===== config.mk =====
export PLATFORM = ihp-sg13g2
export DESIGN_NAME = wb_mem_arbiter
export DESIGN_NICKNAME = d
export VERILOG_FILES = /design/src/rtl/wb_mem_arbiter.sv
export SDC_FILE = /design/constraint.sdc
export NUM_CORES = 1
export LEC_CHECK = 0
export ABC_AREA = 1
export BUFFER_PORTS_ARGS = -buffer_cell sg13g2_buf_1
export CORE_AREA = 18 18 300 303
export CTS_BUF_LIST = sg13g2_buf_8
export DETAILED_ROUTE_END_ITERATION = 12
export DIE_AREA = 0 0 318 321
export PLACE_DENSITY_LB_ADDON = 0.15
export SLEW_MARGIN = 30
export SYNTH_ARGS = -nofsm -noshare
export SYNTH_HDL_FRONTEND = slang
export SYNTH_SLANG_ARGS = --single-unit

===== constraint.sdc =====
create_clock -name Clk -period 1.23 [get_ports Clk]
set_clock_uncertainty 0.15 [all_clocks]
set_input_delay 0.123 -clock Clk [delete_from_list [all_inputs] [get_ports Clk]]
set_output_delay 0.123 -clock Clk [all_outputs]
set_load 0.02 [all_outputs]

===== src/rtl/wb_mem_arbiter.sv =====
// Two-master / one-slave Wishbone arbiter sharing the physical-memory link
// between the instruction-cache (I) and data-cache (D) ports. Round-robin on
// ties, grant held for the whole bus cycle, watchdog on an unresponsive slave.
//
// state | meaning
// ------+----------------------------------------------
// IDLE  | no grant; m_* driven to zero
// GNT_I | I-master owns the bus until i_cyc falls
// GNT_D | D-master owns the bus until d_cyc falls
module wb_mem_arbiter #(
  parameter int ADDR_WIDTH = 28,
  parameter int DATA_WIDTH = 128,
  parameter int SEL_WIDTH  = 16,
  parameter int TIMEOUT    = 1024
) (
  input  logic                  Clk,
  input  logic                  rst_n,
  input  logic                  i_cyc,
  input  logic                  i_stb,
  input  logic                  i_we,
  input  logic [ADDR_WIDTH-1:0] i_adr,
  input  logic [DATA_WIDTH-1:0] i_dat_m,
  input  logic [SEL_WIDTH-1:0]  i_sel,
  output logic                  i_ack,
  output logic                  i_rty,
  output logic [DATA_WIDTH-1:0] i_dat_s,
  input  logic                  d_cyc,
  input  logic                  d_stb,
  input  logic                  d_we,
  input  logic [ADDR_WIDTH-1:0] d_adr,
  input  logic [DATA_WIDTH-1:0] d_dat_m,
  input  logic [SEL_WIDTH-1:0]  d_sel,
  output logic                  d_ack,
  output logic                  d_rty,
  output logic [DATA_WIDTH-1:0] d_dat_s,
  output logic                  m_cyc,
  output logic                  m_stb,
  output logic                  m_we,
  output logic [ADDR_WIDTH-1:0] m_adr,
  output logic [DATA_WIDTH-1:0] m_dat_m,
  output logic [SEL_WIDTH-1:0]  m_sel,
  input  logic                  m_ack,
  input  logic                  m_rty,
  input  logic [DATA_WIDTH-1:0] m_dat_s,
  output logic                  timeout,
  output logic                  busy
);

  typedef enum logic [1:0] {
    IDLE  = 2'd0,
    GNT_I = 2'd1,
    GNT_D = 2'd2
  } state_e;

  // last_q remembers who was granted most recently; the other port wins a tie
  localparam logic LAST_I = 1'b0;
  localparam logic LAST_D = 1'b1;

  // Counter is one bit wider than needed for TIMEOUT-1 so it can park at
  // TIMEOUT after the pulse and never re-trigger until cleared.
  localparam int WDOG_W = $clog2(TIMEOUT + 1);
  localparam logic [WDOG_W-1:0] WDOG_MAX  = WDOG_W'(TIMEOUT);
  localparam logic [WDOG_W-1:0] WDOG_LAST = WDOG_W'(TIMEOUT - 1);
  localparam logic [WDOG_W-1:0] WDOG_ONE  = WDOG_W'(1);

  state_e            state_q, state_d;
  logic              last_q, last_d;
  logic [WDOG_W-1:0] wdog_q, wdog_d;
  logic              timeout_q, timeout_d;

  // State, round-robin pointer and watchdog registers
  always_ff @(posedge Clk or negedge rst_n) begin
    if (!rst_n) begin
      state_q   <= IDLE;
      last_q    <= LAST_D;
      wdog_q    <= '0;
      timeout_q <= 1'b0;
    end else begin
      state_q   <= state_d;
      last_q    <= last_d;
      wdog_q    <= wdog_d;
      timeout_q <= timeout_d;
    end
  end

  // Grant decision: only IDLE arbitrates, a grant lasts until its cyc falls
  always_comb begin
    state_d = state_q;
    last_d  = last_q;
    unique case (state_q)
      IDLE: begin
        if (i_cyc && (!d_cyc || (last_q == LAST_D))) begin
          state_d = GNT_I;
          last_d  = LAST_I;
        end else if (d_cyc) begin
          state_d = GNT_D;
          last_d  = LAST_D;
        end
      end
      GNT_I:   if (!i_cyc) state_d = IDLE;
      GNT_D:   if (!d_cyc) state_d = IDLE;
      default: state_d = IDLE;
    endcase
  end

  // Bus routing from the registered grant; no added latency on ack/rty
  always_comb begin
    m_cyc   = 1'b0;
    m_stb   = 1'b0;
    m_we    = 1'b0;
    m_adr   = '0;
    m_dat_m = '0;
    m_sel   = '0;
    i_ack   = 1'b0;
    i_rty   = 1'b0;
    d_ack   = 1'b0;
    d_rty   = 1'b0;
    unique case (state_q)
      GNT_I: begin
        m_cyc   = i_cyc;
        m_stb   = i_stb;
        m_we    = i_we;
        m_adr   = i_adr;
        m_dat_m = i_dat_m;
        m_sel   = i_sel;
        i_ack   = m_ack;
        i_rty   = m_rty;
      end
      GNT_D: begin
        m_cyc   = d_cyc;
        m_stb   = d_stb;
        m_we    = d_we;
        m_adr   = d_adr;
        m_dat_m = d_dat_m;
        m_sel   = d_sel;
        d_ack   = m_ack;
        d_rty   = m_rty;
      end
      default: ;
    endcase
  end

  // Watchdog: count stalled strobe cycles, pulse once, then saturate
  always_comb begin
    wdog_d    = wdog_q;
    timeout_d = 1'b0;
    if ((state_q == IDLE) || m_ack || m_rty) begin
      wdog_d = '0;
    end else if (m_stb) begin
      if (wdog_q == WDOG_LAST) timeout_d = 1'b1;
      if (wdog_q < WDOG_MAX)   wdog_d = wdog_q + WDOG_ONE;
    end
  end

  // Read data is broadcast; only the granted master's ack qualifies it
  assign i_dat_s = m_dat_s;
  assign d_dat_s = m_dat_s;
  assign timeout = timeout_q;
  assign busy    = (state_q != IDLE);

endmodule


===== ihp-sg13g2_excerpts/config.mk =====
# From ihp-sg13g2/config.mk (excerpt)
# A value set with ?= is a default, which the design's own settings replace.
export DONT_USE_CELLS += \
sg13g2_lgcp_1 \
sg13g2_sighold \
sg13g2_slgcp_1 \
sg13g2_dfrbp_2
export MIN_ROUTING_LAYER    ?= Metal2
export MAX_ROUTING_LAYER    ?= Metal5

===== ihp-sg13g2_excerpts/tech.lef =====
# From ihp-sg13g2/lef/sg13g2_tech.lef (excerpt)
LAYER Metal2
  TYPE ROUTING ;
  DIRECTION VERTICAL ;
  PITCH 0.48 ;
  WIDTH 0.20 ;
END Metal2
LAYER Metal3
  TYPE ROUTING ;
  DIRECTION HORIZONTAL ;
  PITCH 0.42 ;
  WIDTH 0.20 ;
END Metal3
LAYER Metal4
  TYPE ROUTING ;
  DIRECTION VERTICAL ;
  PITCH 0.48 ;
  WIDTH 0.20 ;
END Metal4
LAYER Metal5
  TYPE ROUTING ;
  DIRECTION HORIZONTAL ;
  PITCH 0.42 ;
  WIDTH 0.20 ;
END Metal5
# From ihp-sg13g2/lef/sg13g2_stdcell.lef (excerpt)
SITE CoreSite
  CLASS CORE ;
  SIZE 0.48 BY 3.78 ;
END CoreSite

===== ihp-sg13g2_excerpts/setRC.tcl =====
# From ihp-sg13g2/setRC.tcl (excerpt)
# Resistance in kohm and capacitance in pF, per um of wire. Final timing uses extracted values instead.
set_layer_rc -layer Metal2 -resistance 2.53519E-03 -capacitance 1.69121E-04
set_layer_rc -layer Metal3 -resistance 1.54329E-03 -capacitance 1.82832E-04
set_layer_rc -layer Metal4 -resistance 6.31424E-04 -capacitance 1.66454E-04
set_layer_rc -layer Metal5 -resistance 6.84051E-04 -capacitance 8.57431E-05
set_wire_rc -signal -resistance 2.07259E-03 -capacitance 1.73072E-04
set_wire_rc -clock -resistance 2.48603E-03 -capacitance 1.44812E-04

===== ihp-sg13g2_excerpts/cells.lib =====
/* Parts of the Liberty data used for synthesis and timing (excerpt, values as in the source). It
   holds, for a selection of cell families, the type with the most instances after synthesis (run
   1). Some cells of the worst setup path after layout (run 1) are included. Some of that path's
   arcs have their delay table, with only the index points near the path's slews and loads. The
   other tables are samples, cut to their first index points. Everything else is left out. */
/* ihp-sg13g2/lib/sg13g2_stdcell_typ_1p20V_25C.lib */
library (sg13g2_stdcell_typ_1p20V_25C) {
  delay_model : table_lookup;
  capacitive_load_unit (1,pf);
  leakage_power_unit : "1pW";
  time_unit : "1ns";
  voltage_unit : "1V";
  nom_temperature : 25;
  nom_voltage : 1.2;
  operating_conditions (sg13g2_stdcell_typ_1p20V_25C) {
    process : 1;
    temperature : 25;
    voltage : 1.2;
  }
  power_lut_template (POWER_7x7ds1) {
    variable_1 : input_transition_time;
    variable_2 : total_output_net_capacitance;
  }
  lu_table_template (TIMING_DELAY_7x7ds1) {
    variable_1 : input_net_transition;
    variable_2 : total_output_net_capacitance;
  }
  cell (sg13g2_buf_1) {
    area : 7.2576;
    cell_leakage_power : 110.317;
    pin (X) {
      direction : "output";
      function : "A";
      internal_power () {
        related_pin : "A";
        rise_power (POWER_7x7ds1) {
          index_1 ("0.0186, 0.0966, 0.174");
          index_2 ("0.001, 0.0234, 0.039");
          values ( \
            "0.00571442, 0.00612442, 0.00611389", \
            "0.00544305, 0.00577911, 0.00585591", \
            "0.00548104, 0.00572757, 0.00573619" \
          );
        }
      }
    }
    pin (A) {
      direction : "input";
      capacitance : 0.00226339;
    }
  }
  cell (sg13g2_buf_2) {
    area : 9.072;
    pin (X) {
      direction : "output";
      function : "A";
      timing () {
        related_pin : "A";
        timing_sense : positive_unate;
        timing_type : combinational;
        cell_rise (TIMING_DELAY_7x7ds1) {
          index_1 ("0.0186, 0.0966");
          index_2 ("0.001, 0.0468");
          values ( \
            "0.0560683, 0.126202", \
            "0.0935084, 0.164723" \
          );
        }
      }
    }
    pin (A) {
      direction : "input";
      capacitance : 0.00261926;
    }
  }
  cell (sg13g2_dfrbpq_1) {
    area : 48.9888;
    cell_leakage_power : 510.516;
    pin (Q) {
      direction : "output";
      function : "IQ";
    }
    pin (CLK) {
      direction : "input";
      capacitance : 0.00276968;
    }
    pin (D) {
      direction : "input";
      capacitance : 0.00141962;
    }
    pin (RESET_B) {
      direction : "input";
      capacitance : 0.00508666;
    }
    ff (IQ,IQN) {
      clear : "RESET_B'";
      clocked_on : "CLK";
      next_state : "D";
    }
  }
  cell (sg13g2_dfrbpq_2) {
    area : 50.8032;
    pin (Q) {
      direction : "output";
      function : "IQ";
      timing () {
        related_pin : "CLK";
        timing_sense : non_unate;
        timing_type : rising_edge;
        cell_rise (TIMING_DELAY_7x7ds1) {
          index_1 ("0.0186, 0.0966");
          index_2 ("0.001, 0.0468, 0.078");
          values ( \
            "0.167479, 0.239245, 0.282804", \
            "0.205028, 0.276785, 0.320311" \
          );
        }
      }
    }
    pin (CLK) {
      direction : "input";
      capacitance : 0.00277906;
    }
    pin (D) {
      direction : "input";
      capacitance : 0.00142328;
    }
    pin (RESET_B) {
      direction : "input";
      capacitance : 0.00513072;
    }
    ff (IQ,IQN) {
      clear : "RESET_B'";
      clocked_on : "CLK";
      next_state : "D";
    }
  }
  cell (sg13g2_inv_1) {
    area : 5.4432;
    cell_leakage_power : 63.0032;
    pin (Y) {
      direction : "output";
      function : "!(A)";
    }
    pin (A) {
      direction : "input";
      capacitance : 0.00286745;
    }
  }
  cell (sg13g2_inv_4) {
    area : 10.8864;
    pin (Y) {
      direction : "output";
      function : "!(A)";
      timing () {
        related_pin : "A";
        timing_sense : negative_unate;
        timing_type : combinational;
        cell_fall (TIMING_DELAY_7x7ds1) {
          index_1 ("0.0186, 0.0966");
          index_2 ("0.001, 0.0936, 0.156");
          values ( \
            "0.0162646, 0.0721143, 0.106943", \
            "0.0319803, 0.117677, 0.155566" \
          );
        }
      }
    }
    pin (A) {
      direction : "input";
      capacitance : 0.0112211;
    }
  }
  cell (sg13g2_nand2_1) {
    area : 7.2576;
    cell_leakage_power : 81.2456;
    pin (Y) {
      direction : "output";
      function : "!(A*B)";
    }
    pin (A) {
      direction : "input";
      capacitance : 0.00288593;
    }
    pin (B) {
      direction : "input";
      capacitance : 0.00297812;
    }
  }
  cell (sg13g2_nor2_2) {
    area : 10.8864;
    pin (Y) {
      direction : "output";
      function : "!(A+B)";
      timing () {
        related_pin : "B";
        timing_sense : negative_unate;
        timing_type : combinational;
        cell_rise (TIMING_DELAY_7x7ds1) {
          index_1 ("0.0186, 0.0966");
          index_2 ("0.001, 0.0234");
          values ( \
            "0.0310609, 0.0993172", \
            "0.0515849, 0.133242" \
          );
        }
      }
    }
    pin (A) {
      direction : "input";
      capacitance : 0.00580332;
    }
    pin (B) {
      direction : "input";
      capacitance : 0.00560432;
    }
  }
  cell (sg13g2_o21ai_1) {
    area : 9.072;
    cell_leakage_power : 126.64;
    pin (Y) {
      direction : "output";
      function : "!((A1+A2)*B1)";
      timing () {
        related_pin : "A2";
        timing_sense : negative_unate;
        timing_type : combinational;
        cell_rise (TIMING_DELAY_7x7ds1) {
          index_1 ("0.0186, 0.0966, 0.174");
          index_2 ("0.001, 0.0234");
          values ( \
            "0.0584838, 0.216364", \
            "0.0878974, 0.251992", \
            "0.108542, 0.286795" \
          );
        }
      }
      internal_power () {
        related_pin : "B1";
        rise_power (POWER_7x7ds1) {
          index_1 ("0.0186, 0.0966, 0.174");
          index_2 ("0.001, 0.0234, 0.039");
          values ( \
            "0.00172614, 0.00224959, 0.00224182", \
            "0.00156982, 0.00200902, 0.00204874", \
            "0.00172095, 0.00186158, 0.00200056" \
          );
        }
      }
    }
    pin (A1) {
      direction : "input";
      capacitance : 0.00337155;
    }
    pin (A2) {
      direction : "input";
      capacitance : 0.0033406;
    }
    pin (B1) {
      direction : "input";
      capacitance : 0.00320963;
    }
  }
}

# The excerpt's cells in the synthesized netlist (run 1)
synth_cell_usage:
  columns: ["lib_cell", "n", "area_um2"]
  rows:
  - ["buf_1", 277, 2010.4]
  - ["inv_1", 192, 1045.1]
  - ["nand2_1", 185, 1342.7]
  - ["o21ai_1", 181, 1642.0]
  - ["buf_2", 18, 163.3]
  - ["dfrbpq_1", 15, 734.8]
  - ["nor2_2", 5, 54.4]
  - ["other types (16)", 44, 420.9]
  - ["total", 917, 7413.6]

# Worst setup path after layout (run 1), arc by arc
# With extracted wires. A load is pins plus wire; the timer also models wire resistance, so a delay can differ from the table's value at that load.
layout_launch:
  path_type: "register to output"
  launch_clock_arrival_ns: 0.1365
layout_arcs:
  columns: ["lib_cell", "arc", "edges", "input_wire_delay_ns", "in_slew_ns", "fanout", "load_cap_pF", "cell_delay_ns"]
  rows:
  - ["dfrbpq_2", "CLK->Q", "rise->rise", 0.0000, 0.0236, 3, 0.0115, 0.1863]
  - ["inv_2", "A->Y", "rise->fall", 0.0000, 0.0373, 1, 0.0077, 0.0303]
  - ["nor2_2", "B->Y", "fall->rise", 0.0001, 0.0204, 2, 0.0181, 0.0836]
  - ["inv_4", "A->Y", "rise->fall", 0.0003, 0.0903, 2, 0.0221, 0.0495]
  - ["buf_16", "A->X", "fall->fall", 0.0003, 0.0338, 5, 0.0664, 0.0804]
  - ["buf_2", "A->X", "fall->fall", 0.0014, 0.0280, 1, 0.0095, 0.0769]
  - ["buf_8", "A->X", "fall->fall", 0.0001, 0.0275, 1, 0.0095, 0.0702]
  - ["buf_8", "A->X", "fall->fall", 0.0001, 0.0195, 2, 0.0283, 0.0730]
  - ["buf_16", "A->X", "fall->fall", 0.0002, 0.0255, 6, 0.0453, 0.0742]
  - ["buf_8", "A->X", "fall->fall", 0.0003, 0.0242, 5, 0.0239, 0.0737]
  - ["o21ai_1", "A2->Y", "fall->rise", 0.0002, 0.0242, 1, 0.0061, 0.0969]
  - ["buf_2", "A->X", "rise->rise", 0.0001, 0.0941, 1, 0.0233, 0.1268]
layout_path_end:
  arrival_time_ns: 1.1619
  required_time_ns: 0.9570
  slack_ns: -0.2049

==> flow_summary_export.csv, run 1 <==
group,metric,value,unit
status,outcome,"finished with violations",
status,violations,"negative setup slack",
floorplanning,ios,919,
synthesis,netlist.top_cell.by_area,"buf_1",
synthesis,synth_cell_type_count,23,
worst_setup_path,end_kind,"output port",
global_route,antenna_found_initial,2,
sta,drv_fanout,0,
global_route,grt_usage,0.0636,
worst_setup_path,required,0.96,ns
sta,fin_crit,1.43,ns
global_route,grt_start_max_net_pins,9,
finish,nets,1775,
clock_network,cts_root_buf,"buf_8",
synthesis,synth_top_area_share,0.271,
clock_network,htreeDepth,2,
drt,metal3WireLength,25800,um
placement,port_buffers,534,
sta,finalSetupViolCount,190,
floorplanning,tap_cells,0,
synthesis,yosys_warnings,1,
flow_run,maxCapViolations,0,
finish,drive_gt1_frac,0.257,
power,irDropWorstVdd,17.6,mV
synthesis,synth_fp_nets,1399,
synthesis,yosysSeqAreaShare,0.0991,
sta,fin_crit_sh,1.17,
synthesis,synth.ff_latch_count,15,
finish,fillCellCount,6165,
floorplanning,coreArea,79900,sq um
synthesis,ys_top_cells_by_area,"buf_1 (27%), o21ai_1 (22%), nand2_1 (18%), inv_1 (14%), dfrbpq_1 (9.9%)",
power,power_frac_seq,0.076,
floorplanning,fp.dieH,321,um
floorplanning,die_w,318,um
power,leakage,4260,nW
sta,drv_slew,0,
drt,vias,6486,
power,p_int,0.00533,W
drt,drc,0,
synthesis,syn_inst,917,
power,p_total,0.0101,W
finish,syn_to_final_growth,67.1,%
drt,antenna_left,0,
synthesis,avgSynthCellArea,8.08,sq um
floorplanning,start_util,0.0928,
global_route,grt_pass1_vias,6848,
sta,tightest_slew,0.248,ns
worst_setup_path,critPathKind,"register to output port",
placement,place.gp.congestion,0.640,
worst_setup_path,critical_path_arrival,1.16,ns
sta,max_slew_margin,0.901,
finish,antenna_cells,0,
placement,place_hpwl,48300,um
clock_network,clock_latency,0.14,ns
drt,route.metal4.wl,949,um
power,swShare,0.473,
worst_setup_path,startpoint_type,"register",
finish,fin_area,12400,sq um
power,power_frac_comb,0.878,
sta,finalHoldViolations,0,
placement,placed_area,10400,sq um
drt,wl_metal2,24600,um
drt,post_drt_wl_per_cell,40.6,um
sta,setup_ws,-0.205,ns
global_route,globalRoute.totalOverflow,0,
drt,first_iter_violations,359,
sta,rsz0062_at_grt,"true",
drt,dr.pass1.iters,4,
clock_network,cts_sinks,15,
global_route,grt_pass1_wl,68100,um
floorplanning,rows,75,
synthesis,synthTopCellsByCount,"buf_1 (277), inv_1 (192), nand2_1 (185)",
drt,routed_wl,52400,um
sta,fmax,0.697,GHz
floorplanning,dieArea,102000,sq um
sta,setup_tns,-19.40,ns
power,power_switching,0.00479,W
synthesis,yosysMostFrequentCell,"buf_1",
power,power_frac_clock,0.045,
placement,pre_cts_ws,-0.344,ns
worst_setup_path,crit_fanout,6,
finish,multi_input_area,3540,sq um
drt,detail_route.vias_per_cell,5.02,
clock_network,cts_buffers,5,
synthesis,synthesis.area,7410,sq um
clock_network,clockBufferDepth,2,
synthesis,ys.flop_type,"dfrbpq_1",
hold_path,hp-class,"input pin to async pin",
finish,seq_area,738,sq um
clock_network,clkSlewWorstSetupHoldPaths,0.02,ns
power,powerDensity,818,nW/um^2
clock_network,cts_tree,"built",
final timing paths:
path / startpoint / endpoint / slack, ns / cells after the start
setup / recovery: state_q[0]$_DFFE_PN0P_ / m_adr[26] / -0.20 / 11
hold / removal: rst_n / timeout$_DFF_PN0_ / 0.03 / 1
setup reg to reg: state_q[0]$_DFFE_PN0P_ / wdog_q[10]$_DFFE_PN0P_ / -0.11 / 10
hold reg to reg: wdog_q[10]$_DFFE_PN0P_ / wdog_q[10]$_DFFE_PN0P_ / 0.14 / 2
max in group asynchronous: rst_n / wdog_q[10]$_DFFE_PN0P_ / 0.62 / 2
min in group Clk: i_cyc / state_q[0]$_DFFE_PN0P_ / 0.06 / 3
layout make-up:
cell class / count / share of cell area
repair buffers: 664 / 0.558
flip-flops and latches: 15 / 0.0596
multi-input cells: 413 / 0.286
inverters: 194 / 0.0864
clock buffers: 5 / 0.00952
clock inverters: 1 / 0.000439
power groups by stage:
stage          Sequential, W  Clock (W)  Combinational [W]
6_report            0.000774   0.000460            0.00890
3_3_place_gp        0.000777          0            0.00694
3_5_place_dp        0.000776          0            0.00682
2_1_floorplan       0.000770          0            0.00356
5_1_grt             0.000778   0.000493            0.00967
4_1_cts             0.000773   0.000468            0.00873
cell families (layout without fill, tap and decap cells):
| family | Yosys count | count (layout) | synth area share |
|---|---|---|---|
| AO/OA/AOI/OAI | 187 | 187 | 0.229 |
| flip-flops | 15 | 15 | 0.0991 |
| XOR/XNOR | 1 | 1 | 0.00196 |
| buffers and inverters | 489 | 864 | 0.436 |
| AND/OR/NAND/NOR | 225 | 225 | 0.234 |
cell usage in the layout (no fill, tap or decap), drive strengths merged:
cell type,count
a21oi,5
dfrbpq,15
o21ai,181
nand2b,3
nand3,4
nor2b,3
a22oi,1
nand3b,1
buf,669
nand4,2
nand2,189
nor2,16
nor3,5
xnor2,1
inv,195
and2,2
registers in the layout, summed over array words and instances, names as in the netlist:
signal and flops:
last_q 1, state_q 2, timeout 1, wdog_q 11
per-layer routing:
metal | GRT usage | vias up | share of wire
Metal5 | 0.00479 | - | 0.020
Metal4 | 0.00181 | 19 | 0.018
Metal3 | 0.112 | 156 | 0.49
Metal2 | 0.138 | 3066 | 0.47
Metal1 | - | 3245 | -
stage by stage:
step,hold slack [ns],std cells,utilization
2_1_floorplan,0.0700,917,-
3_3_place_gp,0.0961,1256,0.131
3_5_place_dp,0.0961,1256,0.131
4_1_cts,0.0371,1288,0.151
5_1_grt,0.0425,1292,0.155
6_report,0.0329,1292,0.155
critical path, cell delays in order, from the launching register on:
cell	delay [ns]
dfrbpq_2	0.19
inv_2	0.03
nor2_2	0.08
inv_4	0.05
buf_16	0.08
buf_2	0.08
buf_8	0.07
buf_8	0.07
buf_16	0.07
buf_8	0.07
o21ai_1	0.10
buf_2	0.13
timing repair:
| action | 4_1_cts | 5_1_grt |
|---|---|---|
| hold buffers | 0 | 0 |
| pin swaps | 22 | 31 |
| setup endpoints to repair | 190 | 192 |
| setup buffers | 26 | 9 |
| gates resized for setup | 276 | 60 |
Note: power is estimated with default switching activity, not from simulation.
==> run 2, diff against run 1 <==
- BUFFER_PORTS_ARGS: -buffer_cell sg13g2_buf_1 -> unset
- CORE_AREA: 18 18 300 303 -> 18 18 293 296
- DIE_AREA: 0 0 318 321 -> 0 0 311 314
- DONT_BUFFER_PORTS: unset -> 1
==> run 2 against run 1 <==
Net effect:
- the run still ends with negative setup slack unresolved
- critical path depth decreased by 1
- clock power decreased by 2%
- non-clock buffer count decreased by 397
- critical endpoint is now m_dat_m[90]
==> flow_summary_export.csv, run 2 (synthesized netlist as in run 1, its figures left out) <==
group,metric,value,unit
placement,place_hpwl,41300,um
floorplanning,rows,73,
global_route,grt_usage,0.0563,
hold_path,holdPathStages,3,
finish,fin_area,11000,sq um
hold_path,holdPathEnd,"wdog_q[5]$_DFFE_PN0P_",
worst_setup_path,r2r_start,"state_q[0]$_DFFE_PN0P_",
finish,utilization,0.145,
sta,drv_fanout,0,
drt,first_iter_violations,273,
worst_setup_path,crit_fanout,8,
floorplanning,start_util,0.0979,
drt,dr.pass1.iters,4,
hold_path,hp-class,"input pin to register",
worst_setup_path,critPathKind,"register to output port",
sta,finalHoldViolations,0,
placement,port_buffers,0,
floorplanning,coreArea,75800,sq um
drt,detail_route.vias_per_cell,5.69,
floorplanning,dieArea,97700,sq um
hold_path,min_from,"m_ack",
sta,drv_slew,0,
finish,stdcell_count,895,
clock_network,cts_sinks,15,
finish,top_register,"wdog_q",
flow_run,maxCapViolations,0,
sta,finalSetupViolCount,190,
worst_setup_path,startpoint_type,"register",
worst_setup_path,r2r-end,"wdog_q[3]$_DFFE_PN0P_",
drt,post_drt_wl_per_cell,50.8,um
clock_network,clkSlewWorstSetupHoldPaths,0.02,ns
clock_network,cts_root_buf,"buf_8",
floorplanning,ios,919,
finish,final_cell_mix,"inv_1 (188), o21ai_1 (181), nand2_2 (121), buf_2 (73), nand2_1 (68)",
status,outcome,"finished with violations",
worst_setup_path,r2r_cells,10,
worst_setup_path,critical_path_arrival,1.13,ns
clock_network,clock_latency,0.14,ns
global_route,antenna_found_initial,0,
sta,fmax,0.712,GHz
clock_network,htreeDepth,2,
finish,reg_top3,"wdog_q x11, state_q x2",
global_route,globalRoute.totalOverflow,0,
power,irDropWorstVdd,16.7,mV
floorplanning,die_w,311,um
worst_setup_path,r2r_slack,-0.13,ns
floorplanning,fp.dieH,314,um
finish,nets,1378,
global_route,grt_pass1_wl,57400,um
finish,drive_gt1_frac,0.422,
drt,antenna_left,0,
placement,placed_area,8030,sq um
sta,rsz0062_at_grt,"true",
finish,final_common_cell,"inv_1",
finish,fillCellCount,5676,
finish,antenna_cells,0,
drt,routed_wl,45500,um
finish,seq_area,738,sq um
clock_network,cts_buffers,5,
clock_network,clockBufferDepth,2,
clock_network,cts_tree,"built",
global_route,grt_start_max_net_pins,16,
finish,syn_to_final_growth,47.8,%
sta,setup_ws,-0.174,ns
worst_setup_path,required,0.96,ns
power,powerDensity,1010,nW/um^2
finish,multi_input_area,3910,sq um
finish,largest_reg_flops,11,
drt,drc,0,
placement,place.gp.congestion,0.638,
sta,tightest_slew,0.312,ns
sta,fin_crit,1.40,ns
sta,fin_crit_sh,1.14,
placement,pre_cts_ws,-0.315,ns
global_route,grt_pass1_vias,5299,
drt,vias,5090,
sta,max_slew_margin,0.876,
worst_setup_path,end_kind,"output port",
power,leakage,4140,nW
floorplanning,tap_cells,0,
placement,place_inst,840,
status,violations,"negative setup slack",
-- run 2: worst max path at each step --
stage          slack (ns)      endpoint                   start  cells after the start
5_1_grt             -0.27   m_dat_m[86]  state_q[0]$_DFFE_PN0P_                     10
3_3_place_gp        -0.30  m_dat_m[120]  state_q[0]$_DFFE_PN0P_                      8
3_5_place_dp        -0.32  m_dat_m[120]  state_q[0]$_DFFE_PN0P_                      8
2_1_floorplan        0.11  m_dat_m[100]  state_q[0]$_DFFE_PN0P_                      6
6_report            -0.17   m_dat_m[90]  state_q[0]$_DFFE_PN0P_                     10
4_1_cts             -0.21      m_sel[6]  state_q[0]$_DFFE_PN0P_                      8
-- run 2: power breakdown --
group          switching, W  internal [W]
Sequential        0.0000327      0.000745
Combinational       0.00469       0.00518
Clock              0.000145      0.000301
-- run 2: what timing repair did --
action,in CTS,in global routing
pin swaps,28,40
hold buffers,2,0
setup buffers,26,32
gates resized for setup,128,186
endpoints found under the setup margin,185,192
hold endpoints to repair,16,0
-- run 2: metrics by stage --
stage / power (W) / TNS [ns] / hold slack, ns
floorplan: 0.00433 / 0 / 0.0700
global placement: 0.00771 / -9.65 / 0.0825
detailed placement: 0.00761 / -8.36 / 0.0819
CTS: 0.00974 / -19.75 / 0.00319
global route: 0.0118 / -35.63 / 0.0102
finish: 0.0111 / -17.39 / 0.000117
-- run 2: layer usage --
layer   vias up  share of wire  GRT usage  wire length [um]
Metal1     2447              -          -                 -
Metal2     2476           0.47      0.121             21200
Metal3      151           0.49     0.0995             22300
Metal4       16          0.023    0.00180              1050
Metal5        -          0.019    0.00417               856
-- run 2: layout make-up --
cell class | instances | area share
clock buffer | 5 | 0.0108
clock inverter | 1 | 0.000497
inverter | 194 | 0.0992
multi-input combinational | 413 | 0.356
sequential | 15 | 0.0674
timing repair buffer | 267 | 0.466
-- run 2: worst max-delay path, cell delays in order, from the launching register on --
cell	delay (ns)
dfrbpq_2	0.19
buf_8	0.08
nor2_2	0.10
buf_8	0.12
buf_16	0.09
buf_16	0.07
buf_16	0.07
buf_16	0.06
nand2_1	0.04
o21ai_1	0.04
buf_2	0.13
==> run 3, diff against run 2 <==
==> constraint.sdc (replaced) <==
create_clock -name Clk -period 1.23 [get_ports Clk]
set_clock_uncertainty 0.15 [all_clocks]
set_input_delay 0 -clock Clk [delete_from_list [all_inputs] [get_ports Clk]]
set_output_delay 0 -clock Clk [all_outputs]
set_load 0.02 [all_outputs]
==> run 3 against run 2 <==
Net effect:
- the flow finishes with violations (negative hold slack, negative setup slack)
- via count grew 12%
- non-clock buffer count grew 130
- register-to-register slack gained 0.12 ns
- global-route usage grew 0.43 points
- highest routed layer unchanged
- maximum frequency grew 10%
- critical endpoint is now m_sel[6]
- die area is the same
- worst setup slack gained 0.13 ns
- largest cell class unchanged
- clock power is essentially flat
==> flow_summary_export.csv, run 3 (synthesized netlist as in run 1, its figures left out) <==
group,metric,value,unit
drt,vias,5683,
finish,fin_area,12100,sq um
sta,fmax,0.784,GHz
finish,largest_reg_flops,11,
clock_network,clock_latency,0.14,ns
worst_setup_path,critical_path_arrival,1.13,ns
clock_network,clkSlewWorstSetupHoldPaths,0.02,ns
power,p_int,0.00557,W
finish,syn_to_final_growth,63.3,%
clock_network,cts_root_buf,"buf_8",
clock_network,clockBufferDepth,2,
finish,nets,1508,
sta,tightest_slew,0.372,ns
sta,fin_crit,1.28,ns
sta,max_slew_margin,0.852,
hold_path,holdPathStages,2,
worst_setup_path,r2r_start,"state_q[0]$_DFFE_PN0P_",
sta,fin_crit_sh,1.04,
clock_network,cts_sinks,15,
global_route,antenna_found_initial,3,
sta,setup_ws,-0.0460,ns
finish,drive_gt1_frac,0.300,
global_route,grt_pass1_wl,63000,um
power,leakage,4090,nW
worst_setup_path,slowest_stage,"dfrbpq_2",
power,swShare,0.472,
power,power_frac_clock,0.043,
drt,post_drt_wl_per_cell,48.2,um
floorplanning,rows,73,
worst_setup_path,r2r_cells,9,
drt,dr.pass1.iters,4,
drt,first_iter_violations,394,
drt,drc,0,
worst_setup_path,r2r_slack,-0.01,ns
floorplanning,coreArea,75800,sq um
drt,detail_route.vias_per_cell,5.54,
clock_network,cts_buffers,5,
worst_setup_path,path_cells,"buf_1, nor2_2, inv_4, buf_16, buf_16, buf_8, o21ai_1, buf_8",
worst_setup_path,required,1.08,ns
finish,utilization,0.160,
placement,placed_area,7970,sq um
power,power_frac_comb,0.884,
placement,pre_cts_ws,-0.178,ns
worst_setup_path,end_kind,"output port",
worst_setup_path,cp-startpoint,"state_q[1]$_DFFE_PN0P_",
hold_path,min_from,"d_dat_m[19]",
clock_network,cts_tree,"built",
sta,finalHoldViolations,4,
worst_setup_path,startpoint_type,"register",
status,violations,"negative hold slack, negative setup slack",
clock_network,htreeDepth,2,
floorplanning,ios,919,
drt,route.metal4.wl,1550,um
global_route,grt_usage,0.0606,
floorplanning,die_w,311,um
placement,port_buffers,0,
flow_run,maxCapViolations,0,
finish,reg_top3,"wdog_q x11, state_q x2",
power,powerDensity,872,nW/um^2
sta,drv_slew,0,
global_route,globalRoute.totalOverflow,0,
sta,rsz0062_at_grt,"true",
floorplanning,fp.dieH,314,um
power,p_total,0.0106,W
global_route,grt_pass1_vias,5978,
global_route,grt_start_max_net_pins,16,
sta,holdWs,-0.00221,ns
drt,wl_metal2,23100,um
worst_setup_path,r2r-end,"wdog_q[3]$_DFFE_PN0P_",
drt,metal3WireLength,24700,um
floorplanning,start_util,0.0979,
worst_setup_path,crit_path_max_incr_delay,0.19,ns
hold_path,hp-class,"input pin to output port",
placement,place_hpwl,41200,um
power,irDropWorstVdd,14.8,mV
floorplanning,tap_cells,0,
finish,final_cell_mix,"inv_1 (192), o21ai_1 (181), dlygate4sd3_1 (133), nand2_1 (128), buf_2 (92)",
floorplanning,dieArea,97700,sq um
worst_setup_path,crit_fanout,8,
status,outcome,"finished with violations",
power,power_switching,0.00499,W
power,power_frac_seq,0.073,
placement,place.gp.congestion,0.638,
worst_setup_path,critPathKind,"register to output port",
worst_setup_path,crit_end,"m_sel[6]",
drt,routed_wl,49400,um
drt,antenna_left,0,
finish,final_common_cell,"inv_1",
finish,top_register,"wdog_q",
sta,drv_fanout,0,
sta,finalSetupViolCount,24,
-- run 3: power by group through the flow --
stage / sequential (W) / combinational (W) / clock, W
floorplan: 0.000770 / 0.00356 / 0
global placement: 0.000775 / 0.00680 / 0
detailed placement: 0.000777 / 0.00672 / 0
CTS: 0.000772 / 0.00836 / 0.000466
global route: 0.000777 / 0.00996 / 0.000498
finish: 0.000771 / 0.00933 / 0.000453
-- run 3: worst min path at each step --
stage / to / slack (ns)
floorplan: d_dat_s[0] / -0.06
global placement: d_dat_s[123] / -0.15
detailed placement: d_dat_s[123] / -0.15
CTS: m_dat_m[69] / 0.001
global route: m_dat_m[27] / 0.003
finish: m_dat_m[19] / -0.002
-- run 3: layout make-up --
cell class,count,area (sq um)
diodes,1,5.44
clock buffers,5,118
clock inverters,1,5.44
fillers,5620,63700
inverters,194,1070
multi-input cells,413,3660
flip-flops and latches,15,738
repair buffers,397,6510
-- run 3: timing repair --
item | CTS | global route
hold buffers | 133 | 0
setup buffers | 21 | 13
endpoints found under the setup margin | 178 | 187
gates cloned | 0 | 0
pin swaps | 21 | 37
gates resized for setup | 100 | 104
endpoints found under the hold margin | 285 | 0
-- run 3: layer usage --
| layer | up-vias | GRT usage | share of wire |
|---|---|---|---|
| Metal1 | 2713 | - | - |
| Metal2 | 2791 | 0.130 | 0.47 |
| Metal3 | 165 | 0.110 | 0.50 |
| Metal4 | 14 | 0.00435 | 0.031 |
| Metal5 | - | 0.000382 | 0.0027 |
-- run 3: stage by stage --
stage / hold slack [ns] / TNS [ns] / cells
after floorplan: -0.0586 / 0 / 917
after global placement: -0.150 / -2.65 / 849
after detailed placement: -0.150 / -5.66 / 851
after CTS: 0.00104 / -4.86 / 1011
after global routing: 0.00277 / -16.36 / 1026
final: -0.00221 / -0.423 / 1026
-- run 3: critical path, delay by kind of cell (launching register included) --
| kind | cells | cell delay (ns) |
|---|---|---|
| compound gates | 1 | 0.19 |
| flops | 1 | 0.19 |
| simple gates | 1 | 0.08 |
| buf+inv | 6 | 0.52 |
